## src/rtl/vga_pkg.sv

```systemverilog
// Shared VGA constants and helpers for the sprite compositor.
package vga_pkg;

  localparam int unsigned H_ACTIVE_DEF = 640;
  localparam int unsigned V_ACTIVE_DEF = 480;
  localparam int unsigned COLOR_W_DEF  = 3;

  typedef enum logic {
    MIX_OR       = 1'b0,
    MIX_PRIORITY = 1'b1
  } mix_mode_e;

  // Low bit of element idx inside a packed per-sprite bus of elements width bits wide.
  function automatic int unsigned slice_lo(input int unsigned idx, input int unsigned width);
    return idx * width;
  endfunction

endpackage

```

## src/rtl/vga_sprite_hit.sv

```systemverilog
// Combinational rectangle hit test for one sprite against the current pixel.
module vga_sprite_hit #(
  parameter int unsigned COORD_W = 10
) (
  input  logic               i_en,
  input  logic [COORD_W-1:0] i_x,
  input  logic [COORD_W-1:0] i_y,
  input  logic [COORD_W-1:0] i_sx,
  input  logic [COORD_W-1:0] i_sy,
  input  logic [COORD_W-1:0] i_w,
  input  logic [COORD_W-1:0] i_h,
  output logic               o_hit
);

  logic [COORD_W:0] x_end;
  logic [COORD_W:0] y_end;
  logic             x_in;
  logic             y_in;

  // One extra bit keeps sx+w from wrapping back onto low columns; w=0 gives an empty range.
  always_comb begin
    x_end = {1'b0, i_sx} + {1'b0, i_w};
    y_end = {1'b0, i_sy} + {1'b0, i_h};
    x_in  = (i_x >= i_sx) && ({1'b0, i_x} < x_end);
    y_in  = (i_y >= i_sy) && ({1'b0, i_y} < y_end);
    o_hit = i_en && x_in && y_in;
  end

endmodule

```

## src/rtl/vga_sprite_mixer.sv

```systemverilog
// N-channel sprite compositor: frame-shadowed sprite geometry, priority/OR mix, collision flags.
module vga_sprite_mixer
  import vga_pkg::*;
#(
  parameter int unsigned NUM_SPRITES = 4,
  parameter int unsigned COORD_W     = 10,
  parameter int unsigned COLOR_W     = COLOR_W_DEF,
  parameter int unsigned MIX_MODE    = 1,
  parameter int unsigned H_ACTIVE    = H_ACTIVE_DEF,
  parameter int unsigned V_ACTIVE    = V_ACTIVE_DEF,
  parameter logic [3*COLOR_W-1:0] BG_COLOR = '0
) (
  input  logic                               i_CLK,
  input  logic                               i_RST_n,
  input  logic                               i_hSync,
  input  logic                               i_vSync,
  input  logic [COORD_W-1:0]                 i_x_pos,
  input  logic [COORD_W-1:0]                 i_y_pos,
  input  logic [NUM_SPRITES-1:0]             i_spr_en,
  input  logic [NUM_SPRITES*COORD_W-1:0]     i_spr_x,
  input  logic [NUM_SPRITES*COORD_W-1:0]     i_spr_y,
  input  logic [NUM_SPRITES*COORD_W-1:0]     i_spr_w,
  input  logic [NUM_SPRITES*COORD_W-1:0]     i_spr_h,
  input  logic [NUM_SPRITES*3*COLOR_W-1:0]   i_spr_color,
  output logic [COLOR_W-1:0]                 o_red,
  output logic [COLOR_W-1:0]                 o_green,
  output logic [COLOR_W-1:0]                 o_blue,
  output logic                               o_hSync,
  output logic                               o_vSync,
  output logic [NUM_SPRITES-1:0]             o_collide,
  output logic                               o_frame
);

  localparam int unsigned PIX_W = 3 * COLOR_W;
  localparam int unsigned GEO_W = NUM_SPRITES * COORD_W;
  localparam int unsigned COL_W = NUM_SPRITES * PIX_W;
  localparam logic [COORD_W:0] H_LIM = (COORD_W+1)'(H_ACTIVE);
  localparam logic [COORD_W:0] V_LIM = (COORD_W+1)'(V_ACTIVE);
  localparam mix_mode_e MODE = (MIX_MODE == 0) ? MIX_OR : MIX_PRIORITY;

  logic [NUM_SPRITES-1:0] sh_en_q, sh_en_d;
  logic [GEO_W-1:0]       sh_x_q, sh_x_d, sh_y_q, sh_y_d, sh_w_q, sh_w_d, sh_h_q, sh_h_d;
  logic [COL_W-1:0]       sh_col_q, sh_col_d;

  logic                   vs_prev_q, vs_prev_d;
  logic [NUM_SPRITES-1:0] hit_q, hit_d;
  logic                   vis_q, vis_d;
  logic                   hs1_q, hs1_d, vs1_q, vs1_d;
  logic                   hs2_q, hs2_d, vs2_q, vs2_d;
  logic [NUM_SPRITES-1:0] acc_q, acc_d;
  logic [NUM_SPRITES-1:0] collide_q, collide_d;
  logic                   frame_q, frame_d;
  logic [PIX_W-1:0]       color_q, color_d;

  logic [NUM_SPRITES-1:0] hit;
  logic                   frame_edge;
  logic                   visible;
  logic                   multi_hit;
  logic [PIX_W-1:0]       mix;
  logic                   found;

  for (genvar k = 0; k < NUM_SPRITES; k++) begin : g_hit
    vga_sprite_hit #(
      .COORD_W(COORD_W)
    ) u_hit (
      .i_en (sh_en_q[k]),
      .i_x  (i_x_pos),
      .i_y  (i_y_pos),
      .i_sx (sh_x_q[slice_lo(k, COORD_W) +: COORD_W]),
      .i_sy (sh_y_q[slice_lo(k, COORD_W) +: COORD_W]),
      .i_w  (sh_w_q[slice_lo(k, COORD_W) +: COORD_W]),
      .i_h  (sh_h_q[slice_lo(k, COORD_W) +: COORD_W]),
      .o_hit(hit[k])
    );
  end

  // Shadow load and frame-edge detect
  always_comb begin
    frame_edge = ~i_vSync & vs_prev_q;
    sh_en_d    = sh_en_q;
    sh_x_d     = sh_x_q;
    sh_y_d     = sh_y_q;
    sh_w_d     = sh_w_q;
    sh_h_d     = sh_h_q;
    sh_col_d   = sh_col_q;
    if (frame_edge) begin
      sh_en_d  = i_spr_en;
      sh_x_d   = i_spr_x;
      sh_y_d   = i_spr_y;
      sh_w_d   = i_spr_w;
      sh_h_d   = i_spr_h;
      sh_col_d = i_spr_color;
    end
  end

  // Stage 1: hit vector, visibility, syncs, collision accumulation
  always_comb begin
    visible   = ({1'b0, i_x_pos} < H_LIM) && ({1'b0, i_y_pos} < V_LIM);
    multi_hit = |(hit & (hit - NUM_SPRITES'(1)));
    hit_d     = hit;
    vis_d     = visible;
    hs1_d     = i_hSync;
    vs1_d     = i_vSync;
    vs_prev_d = i_vSync;
    acc_d     = acc_q;
    if (visible && multi_hit) begin
      acc_d = acc_q | hit;
    end
    if (frame_edge) begin
      acc_d = '0;
    end
    collide_d = frame_edge ? acc_q : collide_q;
    frame_d   = frame_edge;
  end

  // Stage 2: colour mix and sync delay
  always_comb begin
    mix   = '0;
    found = 1'b0;
    for (int unsigned k = 0; k < NUM_SPRITES; k++) begin
      if (hit_q[k]) begin
        if (MODE == MIX_OR) begin
          mix = mix | sh_col_q[slice_lo(k, PIX_W) +: PIX_W];
        end else if (!found) begin
          mix   = sh_col_q[slice_lo(k, PIX_W) +: PIX_W];
          found = 1'b1;
        end
      end
    end
    if (hit_q == '0) begin
      mix = BG_COLOR;
    end
    color_d = vis_q ? mix : '0;
    hs2_d   = hs1_q;
    vs2_d   = vs1_q;
  end

  always_ff @(posedge i_CLK) begin
    if (!i_RST_n) begin
      sh_en_q   <= '0;
      sh_x_q    <= '0;
      sh_y_q    <= '0;
      sh_w_q    <= '0;
      sh_h_q    <= '0;
      sh_col_q  <= '0;
      vs_prev_q <= 1'b1;
      hit_q     <= '0;
      vis_q     <= 1'b0;
      hs1_q     <= 1'b1;
      vs1_q     <= 1'b1;
      hs2_q     <= 1'b1;
      vs2_q     <= 1'b1;
      acc_q     <= '0;
      collide_q <= '0;
      frame_q   <= 1'b0;
      color_q   <= '0;
    end else begin
      sh_en_q   <= sh_en_d;
      sh_x_q    <= sh_x_d;
      sh_y_q    <= sh_y_d;
      sh_w_q    <= sh_w_d;
      sh_h_q    <= sh_h_d;
      sh_col_q  <= sh_col_d;
      vs_prev_q <= vs_prev_d;
      hit_q     <= hit_d;
      vis_q     <= vis_d;
      hs1_q     <= hs1_d;
      vs1_q     <= vs1_d;
      hs2_q     <= hs2_d;
      vs2_q     <= vs2_d;
      acc_q     <= acc_d;
      collide_q <= collide_d;
      frame_q   <= frame_d;
      color_q   <= color_d;
    end
  end

  assign o_red     = color_q[PIX_W-1 -: COLOR_W];
  assign o_green   = color_q[2*COLOR_W-1 -: COLOR_W];
  assign o_blue    = color_q[COLOR_W-1:0];
  assign o_hSync   = hs2_q;
  assign o_vSync   = vs2_q;
  assign o_collide = collide_q;
  assign o_frame   = frame_q;

endmodule

```

## config.mk

```make
export PLATFORM = ihp-sg13g2
export DESIGN_NAME = vga_sprite_mixer
export DESIGN_NICKNAME = d
export VERILOG_FILES = /design/src/rtl/vga_pkg.sv /design/src/rtl/vga_sprite_hit.sv /design/src/rtl/vga_sprite_mixer.sv
export SDC_FILE = /design/constraint.sdc
export NUM_CORES = 1
export LEC_CHECK = 0
export ABC_AREA = 1
export BUFFER_PORTS_ARGS = -buffer_cell sg13g2_buf_1
export CAP_MARGIN = 10
export CORE_UTILIZATION = 55
export CTS_BUF_LIST = sg13g2_buf_8 sg13g2_buf_16
export DETAILED_ROUTE_END_ITERATION = 8
export GPL_TIMING_DRIVEN = 0
export PLACE_DENSITY_LB_ADDON = 0.12
export SKIP_CTS_REPAIR_TIMING = 1
export SLEW_MARGIN = 20
export SYNTH_ARGS = -nofsm -noshare
export SYNTH_HDL_FRONTEND = slang
export SYNTH_HIERARCHICAL = 1
export SYNTH_SLANG_ARGS = --single-unit
```

## constraint.sdc

```tcl
create_clock -name i_CLK -period 5.4 [get_ports i_CLK]
set_input_delay 0.54 -clock i_CLK [delete_from_list [all_inputs] [get_ports i_CLK]]
set_output_delay 0.54 -clock i_CLK [all_outputs]
set_load 0.01 [all_outputs]
```

==> impl_results.md, run 1 <==
- Status: completed
- # setup viols final: 0
- Netlist cell types: 27
- Pre-CTS setup slack: 2.50 ns
- Metal4 WL: 2.39 mm
- Max Cap Violations: 0
- Top-level I/O count: 240
- Avg WL per Cell: 21.9 um
- RSZ-0062 raised after global routing: no
- DR iter-0 viols: 866
- Worst-Skew Late Latency: 0.30 ns
- Wl on Metal2: 32.1 mm
- Crit path max-delay cell type: buf_1
- Sink of the worst hold path: o_hSync
- Post-placement cell count: 2663
- Htree depth: 3
- ANT nets after route: 0
- Die Width: 256 um
- Clock Power Share: 34.6%
- Vias per cell: 5.30
- GRT Total Usage: 11.9%
- R2R Path End: acc_q[1]
- Area of the multi-input gates: 12400 sq um
- Cell Area, Synth: 26800 sq um
- Register area share after synthesis: 41.5%
- Gpl congestion: 0.529
- Congestion Overflow GR: 0
- Minimum clock period: 2.56 ns
- Final WL: 59.3 mm
- CTS Sinks: 227
- Metal3 routed WL: 24.8 mm
- P_int: 3.58 mW
- Ant. Diodes: 0
- # fillers: 2619
- Finished Layout Cells: 2705
- Initial Util: 55.5%
- Initial antenna violation count: 0
- Root buffer cell: buf_8
- Final WS setup: 2.84 ns
- Yosys reg bits: 227
- R2R depth: 24
- CP top delay family: simple AND/OR/NAND/NOR gates
- Crit. End Element: register
- Register area: 11100 sq um
- Max-fanout violation count: 0
- Power per Cell Area: 137 nW/um^2
- Critical Path AT: 2.72 ns
- Well Taps: 0
- R2r setup slk: 3.06 ns
- Slew Viols, Final: 0
- Worst slew margin: 79.6%
- Fin nets: 2927
- Mapped Avg Cell Area: 12.6 sq um
- Sequential Power Share: 54.8%
- Worst r2r src: sh_x_q[21]
- Longest Clk Path Bufs: 3
- Worst Max-Slew Pin Slew: 0.512 ns
- Row count: 58
- Most common cell on crit path: o21ai_1
- First-pass GRT wire length: 92.1 mm
- Setup TNS: 0 ns
- Setup CP Type: in -> reg
- CP required: 5.57 ns
- Fin crit share: 47.3%
- CP Buf/Inv Count: 2
- Share of layout cells above drive strength 1: 5.36%
- Synthesis-to-finish area growth: 20.8%
- Fin Clk Skew: 0.00959 ns
- Core area: 48300 sq um
- HPWL after detailed placement: 48.1 mm
- # DRC: 0
- Post-Layout Inst Area: 32400 sq um
- CP Launch Type: input port
- Post-Synthesis Cells: 2131
- Leak: 1150 nW
- DIE AREA: 65400 sq um
- I/O Buffers: 238
- Vias in the first global route: 14100
- Total CTS buffers: 38
- VDD IR max: 0.00450 V
- Worst-path clk slew: 0.03 ns
- CP Cell Sequence: buf_1 -> buf_1 -> nor2_1 -> o21ai_1 -> a21oi_1 -> nand2b_1 -> o21ai_1 -> o21ai_1 -> nand2_1 -> o21ai_1 -> o21ai_1 -> nand3_1 -> nor2b_1 -> nand2_1 -> a21oi_1 -> nor2_1 -> nand2_1 -> nand2_1 -> nor3_1 -> nor2b_1 -> nor2b_1
- Type of the tightest min-delay check: reg -> reg
- Max stage delay on crit path: 0.25 ns
- Hold path cells: 1
- HP Start: hs1_q
- CTS tree: built
- NetSw: 850 uW
- FMAX: 0.391 GHz
- Post-Place Cell Area: 30700 sq um
- Synthesis Warnings: 7
- Final Hold Viols: 0
- Final hold slack: 0.277 ns
- Maximum fanout along the worst path: 8
- Total number of vias: 14300
- Largest net degree at the start of global routing: 9
- Die Ht: 256 um
- Most common flop cell mapped by yosys: dfrbpq_1
- Combinational Power Share: 10.5%
- Detailed-router iteration count before antenna repair: 5
- Sw frac: 19.2%
==> layout by cell type (no fill, tap or decap), drive strengths merged, types with 34 or more instances in the layout <==
cell type / count
dfrbpq: 227
buf: 397
nand2b: 72
o21ai: 281
nor2b: 34
nand3: 126
nand2: 599
a21oi: 70
a22oi: 44
nor2: 115
tiehi: 227
inv: 422
==> synth_stat cells (16+ instances only) <==
cell type	n	area (sq um)
a21o_1	24	305
a21oi_1	70	635
a22oi_1	44	477
buf_8	37	873
dfrbpq_1	227	11100
inv_1	421	2290
nand2_1	559	4060
nand2_2	40	435
nand2b_1	64	581
nand3_1	126	1140
nor2_1	109	791
nor2b_1	34	308
o21ai_1	281	2550
xnor2_1	16	232
xor2_1	24	348
==> worst register-to-register path, delay by kind of cell (launching register included) <==
kind,cells,stage delay [ns]
xor gates and xnor gates,1,0.11
DFF,1,0.21
and+or+nand+nor,21,1.56
AOI/OAI and AO/OA,2,0.33
==> area by class of cell <==
| type | count | share of cell area (%) |
|---|---|---|
| Clock buffer | 42 | 5.28 |
| Timing Repair Buffer | 306 | 6.86 |
| Sequential cell | 227 | 34.4 |
| Tie cell | 227 | 5.09 |
| Buffer | 49 | 3.13 |
| Inverter | 422 | 7.11 |
| Multi-Input combinational cell | 1432 | 38.2 |
==> sequential cells by signal, indices dropped and copies added, names as in the netlist, 9 cells and up <==
signal	cells
sh_h_q	40
sh_x_q	40
sh_w_q	40
sh_col_q	36
sh_y_q	40
color_q	9
==> kinds of logic after synthesis <==
group / Yosys count / share of synthesized area [%]
simple gates: 973 / 29.1
buf+inv: 471 / 12.4
other cells: 1 / 0.0271
compound gates: 419 / 14.8
xor+xnor: 40 / 2.17
flops: 227 / 41.5
==> power groups by stage <==
stage / clock network, mW / logic [mW] / registers, mW
final: 1.53 / 0.466 / 2.43
after floorplan: 0 / 0.320 / 2.43
after CTS: 1.55 / 0.462 / 2.43
after detailed placement: 0 / 0.459 / 2.45
after global routing: 1.61 / 0.528 / 2.44
after global placement: 0 / 0.430 / 2.45
==> per-stage QoR <==
| step | total power, mW | util [%] |
|---|---|---|
| 2_1_floorplan | 2.75 | - |
| 3_3_place_gp | 2.88 | 62.4 |
| 3_5_place_dp | 2.91 | 63.5 |
| 4_1_cts | 4.44 | 67.0 |
| 5_1_grt | 4.58 | 67.0 |
| 6_report | 4.43 | 67.0 |
==> worst max-delay path by stage <==
stage | from | end | slack [ns] | depth (start not counted)
floorplan | i_y_pos[0] | acc_q[0] | 3.49 | 23
global placement | i_y_pos[1] | acc_q[3] | 2.61 | 20
detailed placement | i_y_pos[1] | acc_q[1] | 2.50 | 21
CTS | i_y_pos[1] | acc_q[1] | 2.80 | 21
global route | i_y_pos[1] | acc_q[0] | 2.52 | 21
finish | i_y_pos[1] | acc_q[1] | 2.84 | 21
==> per-layer routing <==
metal   up-vias  track usage (%)  share of wire [%]
Metal1     7738                -                  -
Metal2     6214             30.6                 54
Metal3      381             18.0                 42
Metal4        4            0.172                4.0
Metal5        -                0             0.0084
No activity file was read; power rests on OpenSTA's default activity.
==> run 2: changes to the inputs <==
Clock period 5.4 ns to 2.39 ns, I/O delays scaled along.
==> run 2 against run 1 <==
Cell area up 0.92%; critical path depth up 3; register-to-register slack worse by 2.9 ns; via count up 0.61%; cell count up 0.96%; clock-buffer cell count unchanged; worst setup slack worse by 2.6 ns; clock power up 130%; first-iteration DRC count down 5.7%; sequential share of layout area down 0.28 points; critical endpoint is now acc_q[0]; highest routed layer unchanged.
==> impl_results.md, run 2 (synthesis results as in run 1) <==
- Status: completed
- Largest net degree at the start of global routing: 9
- Share of layout cells above drive strength 1: 6.33%
- Clock Power Share: 34.6%
- Worst-Skew Late Latency: 0.30 ns
- Crit. End Element: register
- Die Ht: 256 um
- Slew Viols, Final: 0
- DR iter-0 viols: 817
- P_int: 8.10 mW
- HP Start: i_RST_n
- Commonest non-fill, non-tap cells in the layout: 548 x nand2_1, 421 x inv_1, 334 x buf_1
- HPWL after detailed placement: 48.1 mm
- CP required: 2.56 ns
- Sw frac: 19.3%
- Max Cap Violations: 0
- Final WS setup: 0.197 ns
- I/O Buffers: 238
- Most common cell after layout, fill and taps aside: nand2_1
- Worst-path clk slew: 0.03 ns
- ANT nets after route: 0
- Fin crit share: 91.8%
- Vias per cell: 5.28
- Htree depth: 3
- Total number of vias: 14400
- Crit. Startpoint: sh_w_q[20]
- Congestion Overflow GR: 0
- Vias in the first global route: 14100
- Die Width: 256 um
- Type of the tightest min-delay check: in -> reg
- Minimum clock period: 2.19 ns
- Worst Max-Slew Pin Slew: 0.509 ns
- Setup TNS: 0 ns
- Core area: 48300 sq um
- Pre-CTS setup slack: -0.211 ns
- Fin nets: 2953
- NetSw: 1.93 mW
- Root buffer cell: buf_8
- Area of the multi-input gates: 12400 sq um
- Total CTS buffers: 38
- Synthesis-to-finish area growth: 21.9%
- Max-fanout violation count: 0
- Detailed-router iteration count before antenna repair: 5
- Maximum fanout along the worst path: 4
- Ant. Diodes: 0
- Longest Clk Path Bufs: 3
- DIE AREA: 65400 sq um
- Initial antenna violation count: 0
- First-pass GRT wire length: 92.1 mm
- Gpl congestion: 0.529
- Combinational Power Share: 10.6%
- # DRC: 0
- Worst slew margin: 79.7%
- Well Taps: 0
- Setup CP Type: reg -> reg
- FMAX: 0.456 GHz
- GRT Total Usage: 11.9%
- Final WL: 59.6 mm
- Initial Util: 55.5%
- Power per Cell Area: 307 nW/um^2
- Final Power: 10.0 mW
- Top-level I/O count: 240
- Final hold slack: 0.0855 ns
- CTS Sinks: 227
- Row count: 58
- Final Util: 67.6%
- # setup viols final: 0
- Final Hold Viols: 0
- VDD IR max: 0.0102 V
- Worst r2r src: sh_w_q[20]
- Leak: 1130 nW
- CP Launch Type: register
- CTS tree: built
- Sequential Power Share: 54.8%
- Avg WL per Cell: 21.8 um
- Fin Clk Skew: 0.0105 ns
- Critical Path AT: 2.36 ns
- Register area: 11100 sq um
- # fillers: 2603
run 2: cell types whose count changed in the layout (fill, tap and decap cells not counted), sizes merged:
cell  delta
buf     +26
run 2: critical path, cell delays in order, from the launching register on:
cell and delay [ns]:
dfrbpq_2 0.19, nand2_2 0.06, o21ai_1 0.13, nand2_1 0.09
nand2_2 0.05, nand2_2 0.06, nand3_1 0.06, nand3_1 0.15
nand2_1 0.10, nand3_1 0.11, nand2_2 0.06, nand2_1 0.05
nand2_1 0.04, nand2_1 0.06, a21oi_1 0.09, nand2_2 0.06
nand2_2 0.04, nand2_2 0.09, a21oi_2 0.14, nand2_2 0.06
nand3_1 0.05, nand2_2 0.11, nor3_2 0.11, nor2b_1 0.05
nor2b_1 0.06
run 2: layer usage:
layer | up-vias | share of wire, % | track usage (%) | wire, um
Metal5 | - | 0.17 | 0 | 103
Metal4 | 4 | 3.7 | 0.172 | 2230
Metal3 | 353 | 42 | 18.0 | 24800
Metal2 | 6267 | 54 | 30.6 | 32500
Metal1 | 7800 | - | - | -
run 2: path summary, 6_finish.rpt:
path | endpoint | slack (ns) | cells after the start
hold reg to reg | o_hSync | 0.28 | 1
setup reg to reg | acc_q[0] | 0.20 | 24
setup / recovery | acc_q[0] | 0.20 | 24
hold / removal | o_vSync | 0.09 | 2
run 2: area by class of cell:
class | instances | area share (%)
multi-input cells | 1432 | 38.1
clock buffers | 42 | 5.23
tie cells | 227 | 5.04
inverters | 422 | 7.05
plain buffers | 49 | 3.11
repair buffers | 332 | 7.38
flip-flops and latches | 227 | 34.1
run 2: power by group through the flow:
stage / registers [mW] / logic (mW) / clock network [mW]
after detailed placement: 5.53 / 1.04 / 0
after global placement: 5.53 / 0.971 / 0
after CTS: 5.49 / 1.04 / 3.49
after global routing: 5.51 / 1.20 / 3.64
final: 5.49 / 1.06 / 3.47
after floorplan: 5.50 / 0.723 / 0
run 2: per-stage QoR:
| step | std cells | area [sq um] |
|---|---|---|
| floorplan | 2357 | 28400 |
| finish | 2731 | 32700 |
| detailed placement | 2663 | 30700 |
| CTS | 2705 | 32400 |
| global placement | 2595 | 30200 |
| global route | 2731 | 32700 |
==> run 3: changes to the inputs <==
Settings changed: CORE_UTILIZATION 55 to 53.
Clock period 2.39 ns to 2 ns, I/O delays scaled along.
==> run 3 against run 2 <==
The flow now finishes with violations (setup timing); via count grew 1.7%; clock skew is 0.00074 ns lower; clock-buffer cell count is the same; first-iteration DRC count is 9.3% higher; sequential share of layout area down 0.23 points; clock power grew 19%; largest power group unchanged.
==> impl_results.md, run 3 (synthesis results as in run 1) <==
- Post-Layout Inst Area: 33000 sq um
- I/O Buffers: 238
- Power per Cell Area: 364 nW/um^2
- Root buffer cell: buf_8
- Total CTS buffers: 38
- Synthesis-to-finish area growth: 23.0%
- CP Launch Type: register
- Longest Clk Path Bufs: 3
- Register area: 11200 sq um
- Fin crit share: 111%
- Post-Place Cell Area: 30700 sq um
- Sequential Power Share: 54.7%
- R2r setup slk: -0.22 ns
- Core area: 50000 sq um
- Metal3 routed WL: 25.6 mm
- Crit. End Element: register
- R2R Path End: acc_q[0]
- Total number of vias: 14700
- Well Taps: 0
- Die Ht: 260 um
- Final WL: 60.7 mm
- Pre-CTS setup slack: -0.609 ns
- Largest net degree at the start of global routing: 9
- Critical Path AT: 2.39 ns
- Setup CP Type: reg -> reg
- Row count: 59
- Final hold slack: 0.0576 ns
- Initial antenna violation count: 0
- Worst Max-Slew Pin Slew: 0.555 ns
- Commonest non-fill, non-tap cells in the layout: 530 x nand2_1, 419 x inv_1, 361 x buf_1
- DR iter-0 viols: 893
- CTS tree: built
- Max-fanout violation count: 0
- Status: finished, violations left
- Wl on Metal2: 32.1 mm
- Vias per cell: 5.32
- Worst-Skew Late Latency: 0.29 ns
- Most common cell after layout, fill and taps aside: nand2_1
- Failing checks: setup timing
- Max Cap Violations: 0
- Die Width: 260 um
- CP required: 2.17 ns
- HP Start: i_RST_n
- Ant. Diodes: 0
- Max layer used: Metal5
- Htree depth: 3
- Final Util: 66.0%
- Maximum fanout along the worst path: 4
- DIE AREA: 67500 sq um
- # DRC: 0
- Type of the tightest min-delay check: in -> reg
- Final Hold Viols: 0
- First-pass GRT wire length: 92.9 mm
- Top-level I/O count: 240
- R2R depth: 24
- # fillers: 2729
- HPWL after detailed placement: 48.7 mm
- Metal4 WL: 2.96 mm
- CTS Sinks: 227
- Sink of the worst hold path: o_hSync
- Sw frac: 19.3%
- Worst r2r src: sh_w_q[21]
- FMAX: 0.450 GHz
- GRT Total Usage: 11.5%
- NetSw: 2.32 mW
- Congestion Overflow GR: 0
- Final Power: 12.0 mW
- Initial Util: 53.6%
- Minimum clock period: 2.22 ns
- # setup viols final: 4
- Worst-path clk slew: 0.03 ns
- Fin Clk Skew: 0.00971 ns
- Combinational Power Share: 10.8%
- ANT nets after route: 0
- Final WS setup: -0.224 ns
- P_int: 9.69 mW
- Fin nets: 2981
- Area of the multi-input gates: 12500 sq um
- Vias in the first global route: 14200
- RSZ-0062 raised after global routing: yes
- Hold path cells: 2
- Slew Viols, Final: 0
- Share of layout cells above drive strength 1: 7.61%
- Clock Power Share: 34.5%
- Gpl congestion: 0.536
- Avg WL per Cell: 22.0 um
- Leak: 1220 nW
- VDD IR max: 0.0133 V
- Worst slew margin: 77.9%
- Detailed-router iteration count before antenna repair: 4
==> run 3: worst max-delay path, cell delays in order (launching register included) <==
cell and delay, ns:
dfrbpq_1 0.21, nor2_2 0.05, o21ai_1 0.13, nand2_1 0.11
nand2_2 0.06, nand2_2 0.06, nand3_1 0.06, nand3_1 0.18
nand2_2 0.09, nand3_1 0.08, nand2_1 0.06, nand2_1 0.06
nand2_1 0.04, nand2_1 0.06, a21oi_1 0.10, nand2_2 0.07
nand2_2 0.04, nand2_2 0.09, a21oi_2 0.12, nand2_2 0.06
nand3_1 0.06, nand2_2 0.10, nor3_2 0.11, nor2b_1 0.06
nor2b_1 0.06
==> run 3: per-layer routing <==
| metal | global-route usage, % | up-vias |
|---|---|---|
| Metal2 | 29.4 | 6394 |
| Metal4 | 0.127 | 3 |
| Metal5 | 0 | - |
| Metal3 | 17.7 | 421 |
| Metal1 | - | 7856 |
==> run 3: area by class of cell <==
class,instances,share of cell area [%]
multi-input cells,1432,38.0
repair buffers,360,7.93
tie cells,227,5.00
flip-flops and latches,227,33.8
clock buffers,42,5.18
inverters,422,6.99
plain buffers,49,3.08
==> run 3: how the worst max path moves through the flow <==
stage | endpoint | slack, ns | startpoint | cells past startpoint
3_3_place_gp | acc_q[1] | -0.50 | i_y_pos[1] | 20
4_1_cts | acc_q[1] | -0.38 | sh_x_q[21] | 24
2_1_floorplan | acc_q[0] | 0.17 | sh_w_q[10] | 24
5_1_grt | acc_q[0] | -0.42 | sh_w_q[21] | 24
6_report | acc_q[0] | -0.22 | sh_w_q[21] | 24
3_5_place_dp | acc_q[1] | -0.61 | i_y_pos[1] | 21
==> run 3: power by group through the flow <==
stage / clock, mW / sequential (mW) / combinational (mW)
6_report: 4.14 / 6.57 / 1.29
5_1_grt: 4.36 / 6.59 / 1.46
4_1_cts: 4.19 / 6.56 / 1.25
3_5_place_dp: 0 / 6.61 / 1.25
3_3_place_gp: 0 / 6.60 / 1.16
2_1_floorplan: 0 / 6.57 / 0.864
==> run 3: through the flow <==
step / instances / TNS (ns)
after CTS: 2705 / -1.50
after global routing: 2759 / -1.92
after detailed placement: 2663 / -4.02
final: 2759 / -0.846
after floorplan: 2357 / 0
after global placement: 2595 / -2.16
